`config.mk`:
```
export PLATFORM = asap7
export DESIGN_NAME = rr_grant_arbiter_8
export DESIGN_NICKNAME = d
export VERILOG_FILES = /design/src/rtl/rr_arb_pkg.sv /design/src/rtl/rr_pick_8.sv /design/src/rtl/rr_grant_arbiter_8.sv
export SDC_FILE = /design/constraint.sdc
export NUM_CORES = 1
export LEC_CHECK = 0
export BUFFER_PORTS_ARGS = -buffer_cell BUFx2_ASAP7_75t_R
export CORE_MARGIN = 1.2
export CORE_UTILIZATION = 53
export CORNER = WC
export CTS_CLUSTER_DIAMETER = 10
export DETAILED_ROUTE_END_ITERATION = 7
export GPL_TIMING_DRIVEN = 0
export PLACE_DENSITY = 0.8
export SETUP_SLACK_MARGIN = 15.0
export SYNTH_ARGS = -nofsm -noshare
export SYNTH_HDL_FRONTEND = slang
export SYNTH_SLANG_ARGS = --single-unit
```
`constraint.sdc`:
```
# times in ps, capacitances in fF
create_clock -name clk -period 590 [get_ports clk]
set_input_delay 29.5 -clock clk [delete_from_list [all_inputs] [get_ports clk]]
set_output_delay 29.5 -clock clk [all_outputs]
set_load 1 [all_outputs]
```
`src/rtl/rr_arb_pkg.sv`:
```
// Shared types and constants for the 8-way round-robin grant arbiter.
// Used by rr_pick_8 and rr_grant_arbiter_8.
package rr_arb_pkg;

   localparam int NREQ  = 8;
   localparam int IDX_W = 3;

   // Holding 7 here makes the first search after reset begin at requester 0.
   localparam logic [IDX_W-1:0] LAST_IDX_RST = 3'd7;

   typedef enum logic {
      IDLE  = 1'b0,
      GRANT = 1'b1
   } arb_state_e;

   function automatic logic [NREQ-1:0] idx_to_onehot(input logic [IDX_W-1:0] idx);
      return NREQ'(1) << idx;
   endfunction

endpackage

```
`src/rtl/rr_pick_8.sv`:
```
// Combinational round-robin pick: the first set request found searching upward
// from last_idx+1, wrapping 7 -> 0, with last_idx itself searched last.
module rr_pick_8
   import rr_arb_pkg::*;
(
   input  logic [NREQ-1:0]  req,
   input  logic [IDX_W-1:0] last_idx,
   output logic             found,
   output logic [IDX_W-1:0] winner_idx
);

   logic [IDX_W-1:0] cand;

   // Walk from the farthest offset to the nearest so the nearest hit overwrites.
   always_comb begin
      found      = 1'b0;
      winner_idx = '0;
      cand       = '0;
      for (int i = NREQ - 1; i >= 0; i--) begin
         cand = last_idx + IDX_W'(i + 1);
         if (req[cand]) begin
            found      = 1'b1;
            winner_idx = cand;
         end
      end
   end

endmodule

```
`src/rtl/rr_grant_arbiter_8.sv`:
```
// Round-robin arbiter for 8 requesters with registered one-hot grant and index.
// Define RR_GRANT_ARBITER_HOLD_LIMIT_EN to revoke grants held for MAX_HOLD cycles.
module rr_grant_arbiter_8 #(
   parameter int NREQ     = 8,
   parameter int MAX_HOLD = 16
) (
   input  logic            clk,
   input  logic            rst_n,
   input  logic            en,
   input  logic [NREQ-1:0] req,
   output logic [NREQ-1:0] grant,
   output logic [2:0]      grant_idx,
   output logic            grant_valid,
   output logic            timeout
);

   import rr_arb_pkg::*;

   if (NREQ != 8 || MAX_HOLD < 2 || MAX_HOLD > 255) begin : g_bad_params
      $error("rr_grant_arbiter_8: NREQ must be 8 and MAX_HOLD within 2..255");
   end

   arb_state_e       state_q, state_nxt;
   logic [NREQ-1:0]  grant_q, grant_nxt;
   logic [IDX_W-1:0] idx_q, idx_nxt;
   logic [IDX_W-1:0] last_q, last_nxt;
   logic             found;
   logic [IDX_W-1:0] win_idx;

`ifdef RR_GRANT_ARBITER_HOLD_LIMIT_EN
   localparam logic [7:0] HOLD_LAST = 8'(MAX_HOLD - 1);
   logic [7:0] cnt_q, cnt_nxt;
   logic       to_q, to_nxt;
`endif

   rr_pick_8 u_pick (
      .req        (req),
      .last_idx   (last_q),
      .found      (found),
      .winner_idx (win_idx)
   );

   always_comb begin
      state_nxt = state_q;
      grant_nxt = grant_q;
      idx_nxt   = idx_q;
      last_nxt  = last_q;
`ifdef RR_GRANT_ARBITER_HOLD_LIMIT_EN
      cnt_nxt   = cnt_q;
      to_nxt    = 1'b0;
`endif
      case (state_q)
         IDLE: begin
            if (en && found) begin
               state_nxt = GRANT;
               idx_nxt   = win_idx;
               grant_nxt = idx_to_onehot(win_idx);
`ifdef RR_GRANT_ARBITER_HOLD_LIMIT_EN
               cnt_nxt   = '0;
`endif
            end
         end
         GRANT: begin
            // A dropped request wins over en=0 and over the hold limit; all revoke alike.
            if (!req[idx_q] || !en) begin
               state_nxt = IDLE;
               grant_nxt = '0;
               idx_nxt   = '0;
               last_nxt  = idx_q;
            end
`ifdef RR_GRANT_ARBITER_HOLD_LIMIT_EN
            else if (cnt_q == HOLD_LAST) begin
               state_nxt = IDLE;
               grant_nxt = '0;
               idx_nxt   = '0;
               last_nxt  = idx_q;
               to_nxt    = 1'b1;
            end else begin
               cnt_nxt = cnt_q + 8'd1;
            end
`endif
         end
         default: begin
            state_nxt = IDLE;
            grant_nxt = '0;
            idx_nxt   = '0;
         end
      endcase
   end

   always_ff @(posedge clk or negedge rst_n) begin
      if (!rst_n) begin
         state_q <= IDLE;
         grant_q <= '0;
         idx_q   <= '0;
         last_q  <= LAST_IDX_RST;
      end else begin
         state_q <= state_nxt;
         grant_q <= grant_nxt;
         idx_q   <= idx_nxt;
         last_q  <= last_nxt;
      end
   end

`ifdef RR_GRANT_ARBITER_HOLD_LIMIT_EN
   always_ff @(posedge clk or negedge rst_n) begin
      if (!rst_n) begin
         cnt_q <= '0;
         to_q  <= 1'b0;
      end else begin
         cnt_q <= cnt_nxt;
         to_q  <= to_nxt;
      end
   end

   assign timeout = to_q;
`else
   assign timeout = 1'b0;
`endif

   assign grant       = grant_q;
   assign grant_idx   = idx_q;
   assign grant_valid = (state_q == GRANT);

endmodule

```
==> impl_metrics.csv, run 1 <==
group,metric,value,unit
run_status,outcome,"complete, but fails checks",
run_status,failed_checks,"setup timing",
critical_path,crit_path_cells,"BUFx12 -> BUFx12f -> BUFx12f -> XOR2x2 -> AOI211x1 -> OR4x1 -> OA211x2 -> OA21x2 -> OAI21x1 -> BUFx3 -> AO21x1",
sta,setup_tns,-0.494,ps
sta,period_share,1.00,
critical_path,critical_path_required,632,ps
sta,drv_slew,0,
floorplanning,die_h,9.29,um
global_route,gr-usage-all-layers,0.0760,
cts,maximum_number_of_buffers_from_clock_root_to_sink,2,
final_layout,antenna_cells_inserted,0,
cts,clock-sinks,15,
sta,clock-skew-final,7.69,ps
final_layout,layout.cells.most_common_list,"46 x BUFx2, 25 x OA211x2, 23 x INVx1, 20 x NAND2x1",
sta,setup_ws,-0.494,ps
place,port_buffers,22,
sta,timing.final.setup_violations,1,
critical_path,endpoint_kind,"flop",
logic_synthesis,ys_warn_count,1,
global_route,overflow,0,
sta,hold_viol,0,
final_layout,final_common_cell,"BUFx2",
cts,cts_root_buf,"BUFx2",
final_layout,layout.nets,276,
place,gpl.final_weighted_congestion,0.514,
routing,number_of_routed_nets_with_antenna_violations,0,
floorplanning,dieArea,86.4,um2
critical_path,critPathKind,"flop to flop",
critical_path,critical-path-max-stage-delay,108,ps
logic_synthesis,netlist_area,25.2,um2
floorplanning,core,44.1,um2
logic_synthesis,synth_ff_type,"DFFASRHQNx1",
critical_path,timing.critical_path.buf_inv,4,
global_route,global_route_wire_length_before_repair,861,um
critical_path,cp-start-kind,"flop",
sta,rsz0062_at_grt,"true",
routing,first_iter_violations,22,
cts,clock_tree_from_tritoncts,"done",
routing,drt-pass1-iter-count,3,
cts,worstSkewPairLatency,67,ps
cts,clk_transition_reported_paths,41,ps
logic_synthesis,syn_inst,207,
final_layout,area_growth_syn_to_layout,22.5,%
sta,transition_time_at_the_pin_with_the_least_slew_margin,83.5,ps
floorplanning,floorplan.initialDensity,0.571,
sta,timing.final.crit_period,590,ps
logic_synthesis,postSynthRegisterBits,15,
floorplanning,pin_count,24,
routing,routed_wire_length_per_instance,1.77,um
sta,max_clock_freq,1690,MHz
routing,post_drt_via_cell_ratio,6.96,
logic_synthesis,post_synth.cell_area_avg,0.122,um2
flow_run,drv.max_cap_violation_count,0,
cts,tritoncts.num_buffers,3,
final_layout,final_core_utilization,0.700,
logic_synthesis,synth_area_leader_cell,"DFFASRHQNx1",
critical_path,cell_type_of_the_slowest_stage_on_the_worst_timing_path,"DFFASRHQNx1",
routing,routed_wirelength,553,um
logic_synthesis,yosys.area.top_type_share,0.226,
critical_path,timing.critical_path.arrival,633,ps
sta,max_slew_margin,0.739,
critical_path,peak_fanout_along_the_critical_path,7,
floorplanning,rows,24,
final_layout,post_route_cells_drive_above_1_share,0.496,
critical_path,cp_common_cell,"BUFx12f",
floorplanning,floorplan.die.width,9.29,um
routing,drc,0,
global_route,largest_net_degree_at_the_start_of_global_routing,13,
cts,h-tree-depth,1,
global_route,vias_in_the_first_global_route,1900,
routing,num_vias,2171,
place,dpl_worst_slack,-8.03,ps
logic_synthesis,ys_async_sr_fraction,1.00,
place,hpwl_reported_at_the_end_of_detailed_placement,410,um
logic_synthesis,synth-seq-area-share,0.226,
critical_path,critPathTopFamily,"compound AO/OA/AOI/OAI gates",
worst_hold_path,worst_hold_path_class,"input pin to flop",
logic_synthesis,ys_types,38,
logic_synthesis,synth.top_cells.by_area,"DFFASRHQNx1 23%, OA211x2 12%, NAND2x1 7.3%",
per-layer routing:
| metal | global-route usage | wire [um] |
|---|---|---|
| M7 | 0 | 0 |
| M6 | 0 | 0 |
| M5 | 0.0174 | 12 |
| M4 | 0.0200 | 64 |
| M3 | 0.160 | 284 |
| M2 | 0.168 | 192 |
worst min-delay path: cells and delay by family:
kind	cells	cell delay, ps
buf+inv	2	37
compound gates	2	39
cell type report:
class / count / area [um2]
multi-input combinational: 147 / 16.4
fill: 244 / 13.2
sequential: 15 / 5.69
timing repair buffer: 47 / 3.60
buffer: 10 / 1.46
tap: 48 / 1.40
inverter: 25 / 1.14
tie: 16 / 0.700
clock buffer: 4 / 0.423
kinds of logic (layout without fill, tap and decap cells):
| kind of cell | after synthesis | in the layout | share of synthesized area |
|---|---|---|---|
| flops | 15 | 15 | 0.226 |
| compound gates | 71 | 71 | 0.332 |
| simple gates | 69 | 70 | 0.266 |
| xor+xnor | 6 | 6 | 0.0382 |
| other cells | 2 | 16 | 0.00347 |
| buf+inv | 44 | 86 | 0.135 |
repair_timing:
| action | in CTS | in global routing |
|---|---|---|
| endpoints found under the setup margin | 8 | 11 |
| cloned | 2 | 1 |
| pin swaps | 23 | 26 |
| setup buffers | 13 | 6 |
| resized for setup | 7 | 6 |
| hold buffers | 4 | 0 |
| hold endpoints to repair | 15 | 0 |
cells in the mapped netlist (2+ instances only):
master and count:
OA211x2 25, INVx1 23, NAND2x1 21, DFFASRHQNx1 15, OA21x2 14, OR3x1 12
BUFx3 11, AO32x1 8, AND3x1 7, OAI21x1 7, AO21x1 6, NOR3x1 6
OR2x2 6, AND2x2 5, NOR2x1 5, XNOR2x2 5, AOI211x1 3, BUFx12f 3
AND4x1 2, AOI21x1 2, BUFx2 2, BUFx4f 2, OR4x1 2
registers in the layout, summed over array words and instances, names as in the netlist:
name / count
grant: 8
grant_idx: 3
grant_valid: 1
last_q: 3
per-stage QoR:
stage,instances,cell area (um2),hold slack [ps]
2_1_floorplan,221,25.8,-13.3
3_5_place_dp,291,28.8,49.3
4_1_cts,307,30.3,13.2
3_3_place_gp,291,28.8,48.6
5_1_grt,312,30.9,12.9
6_report,312,30.9,12.9
final timing paths:
| path | slack [ps] | endpoint | from | cells past startpoint |
|---|---|---|---|---|
| max reg2reg | -0.5 | grant_idx[1] | last_q[1] | 11 |
| max | -0.5 | grant_idx[1] | last_q[1] | 11 |
| max in group asynchronous | 481 | grant_valid | rst_n | 5 |
| min | 13 | grant_valid | en | 4 |
| min reg2reg | 91 | grant_valid | grant_valid | 1 |
| min in group asynchronous | 18 | last_q[0] | rst_n | 4 |
Power of run 1 is not shown: default switching activity piles up to over one toggle a cycle in this logic, so the estimate is an artifact.
==> run 2, diff against run 1 <==
--- a/config.mk
+++ b/config.mk
@@ -16,4 +16,6 @@
 export SETUP_SLACK_MARGIN = 15.0
 export SYNTH_ARGS = -nofsm -noshare
 export SYNTH_HDL_FRONTEND = slang
+export SYNTH_HIERARCHICAL = 1
+export SYNTH_MINIMUM_KEEP_SIZE = 0
 export SYNTH_SLANG_ARGS = --single-unit
==> impl_metrics.csv, run 2 <==
group,metric,value,unit
sta,setup_ws,-82.9,ps
sta,rsz0062_at_grt,"true",
logic_synthesis,post-synth-top-count-cell,"INVx1",
floorplanning,die_h,9.38,um
place,gpl.final_weighted_congestion,0.506,
sta,transition_time_at_the_pin_with_the_least_slew_margin,95.0,ps
sta,timing.final.crit_period,673,ps
global_route,vias_in_the_first_global_route,2014,
cts,clock_tree_from_tritoncts,"done",
final_layout,fill_cells,248,
place,instance_area_at_placement,29.6,um2
final_layout,post_route_cells_drive_above_1_share,0.518,
critical_path,peak_fanout_along_the_critical_path,8,
critical_path,cp-start-kind,"flop",
critical_path,critPathKind,"flop to flop",
routing,first_iter_violations,18,
logic_synthesis,postSynthRegisterBits,15,
final_layout,antenna_cells_inserted,0,
cts,maximum_number_of_buffers_from_clock_root_to_sink,2,
global_route,gr-usage-all-layers,0.0778,
routing,routed_wire_length_per_instance,1.60,um
routing,drc,0,
floorplanning,floorplan.initialDensity,0.553,
final_layout,area_growth_syn_to_layout,25.6,%
logic_synthesis,synth-seq-area-share,0.220,
sta,drv_slew,0,
critical_path,critical_path_required,625,ps
routing,drt-pass1-iter-count,3,
logic_synthesis,syn_inst,221,
cts,clock-sinks,15,
place,dp_cells,307,
sta,timing.final.setup_violations,12,
routing,wl_m3,278,um
routing,post_drt_via_cell_ratio,6.49,
cts,clk_transition_reported_paths,45,ps
logic_synthesis,netlist_area,25.8,um2
final_layout,layout.cells.most_common_list,"44 x BUFx2, 26 x INVx1, 19 x OA211x2",
critical_path,critical_path.reg2reg.startpoint,"last_q[1]",
flow_run,drv.max_cap_violation_count,0,
logic_synthesis,ys_types,36,
run_status,outcome,"complete, but fails checks",
floorplanning,pin_count,24,
routing,routed_wirelength,534,um
routing,m4RoutedLength,53,um
critical_path,endpoint_kind,"flop",
sta,hold_slack,15.8,ps
critical_path,timing.critical_path.arrival,708,ps
place,port_buffers,22,
cts,cts_root_buf,"BUFx2",
routing,num_vias,2167,
routing,number_of_routed_nets_with_antenna_violations,0,
place,hpwl_reported_at_the_end_of_detailed_placement,394,um
worst_hold_path,worst_hold_path_class,"input pin to asynchronous set/reset pin",
floorplanning,core,46.7,um2
run_status,failed_checks,"setup timing",
final_layout,largest_reg_flops,8,
final_layout,postLayoutCellArea,32.4,um2
global_route,largest_net_degree_at_the_start_of_global_routing,13,
logic_synthesis,post_synth.cell_area_avg,0.117,um2
logic_synthesis,ys_async_sr_fraction,1.00,
global_route,overflow,0,
logic_synthesis,ys_warn_count,33,
floorplanning,floorplan.die.width,9.38,um
sta,max_clock_freq,1490,MHz
floorplanning,rows,25,
logic_synthesis,synth_area_leader_cell,"DFFASRHQNx1",
global_route,global_route_wire_length_before_repair,908,um
final_layout,final_common_cell,"BUFx2",
logic_synthesis,synth_ff_type,"DFFASRHQNx1",
cts,h-tree-depth,1,
cts,tritoncts.num_buffers,3,
sta,hold_viol,0,
critical_path,critical_path.startpoint,"last_q[1]",
sta,max_slew_margin,0.703,
sta,period_share,1.14,
logic_synthesis,post_synth_most_frequent_cells,"27 x INVx1, 19 x OA211x2, 15 x DFFASRHQNx1, 15 x NAND2x1, 15 x OA21x2",
sta,clock-skew-final,7.06,ps
logic_synthesis,synth.top_cells.by_area,"DFFASRHQNx1 22%, OA211x2 8.6%, OA21x2 5.9%",
final_layout,layout.nets,296,
logic_synthesis,yosys.area.top_type_share,0.220,
floorplanning,dieArea,87.9,um2
routing,detail_route.wirelength.m2,192,um
final_layout,post_layout_nonfiller_instances,334,
cts,worstSkewPairLatency,65,ps
-- run 2: changes by cell type after synthesis, sizes merged, moves of 3 or more --
cell / before / now
AND2: 6 / 10
AO21: 7 / 14
AO32: 8 / 4
AOI22: 0 / 3
INV: 25 / 32
NAND2: 21 / 16
NOR3: 6 / 1
OA211: 25 / 19
OAI21: 7 / 12
OR2: 6 / 13
-- run 2: path summary, 6_finish.rpt --
path,endpoint,slack [ps],depth (start not counted)
hold reg to reg,last_q[2],83,1
max in group asynchronous,grant_idx[0],480,5
hold / removal,last_q[2],16,4
setup reg to reg,grant[0],-83,15
setup / recovery,grant[0],-83,15
min in group clk,grant_idx[2],43,4
-- run 2: cell families after synthesis --
| logic type | count (synthesis) | share of synthesized area |
|---|---|---|
| compound gates | 76 | 0.345 |
| simple gates | 69 | 0.244 |
| buf+inv | 53 | 0.150 |
| flops | 15 | 0.220 |
| xor+xnor | 6 | 0.0373 |
| other cells | 2 | 0.00339 |
-- run 2: per-layer routing --
layer / part of all wire / up-vias / GRT usage
M5: 0.017 / 0 / 0.00873
M3: 0.52 / 125 / 0.169
M4: 0.099 / 11 / 0.0196
M6: 0 / 0 / 0
M1: - / 865 / -
M7: 0 / - / 0
M2: 0.36 / 1166 / 0.175
-- run 2: layout make-up --
class / count / area (um2) / share of cell area
Buffer: 15 / 1.92 / 0.0594
Multi-Input combinational cell: 151 / 16.5 / 0.510
Tie cell: 16 / 0.700 / 0.0216
Sequential cell: 15 / 5.69 / 0.176
Tap cell: 50 / 1.46 / 0.0450
Clock buffer: 4 / 0.423 / 0.0131
Timing Repair Buffer: 51 / 4.10 / 0.127
Inverter: 32 / 1.57 / 0.0486
-- run 2: worst max-delay path, stage by stage (launching register included) --
cell         delay (ps)
DFFASRHQNx1         102
INVx1                26
BUFx6f               36
OR2x2                35
XNOR2x2              57
AOI211x1             35
BUFx3                40
OAI21x1              14
OA21x2               27
OA211x2              47
OA21x2               37
AO21x1               38
BUFx3                35
OR4x1                60
AO21x1               38
OAI21x1              13
-- run 2: timing repair --
item                       in CTS  in global routing
gates resized for setup        18                  1
pin swaps                      21                  7
gates cloned                    1                  0
hold buffers                    4                  0
setup endpoints to repair      12                 12
setup buffers                  24                  0
hold endpoints to repair       15                  0
-- run 2: metrics by stage --
step                utilization  TNS, ps  worst slack, ps
floorplan                     -     -494            -74.3
global placement          0.635     -900             -111
detailed placement        0.635     -932             -113
CTS                       0.694     -616            -81.1
global route              0.694     -938             -106
finish                    0.694     -671            -82.9
Power of run 2 is left out for the same reason.
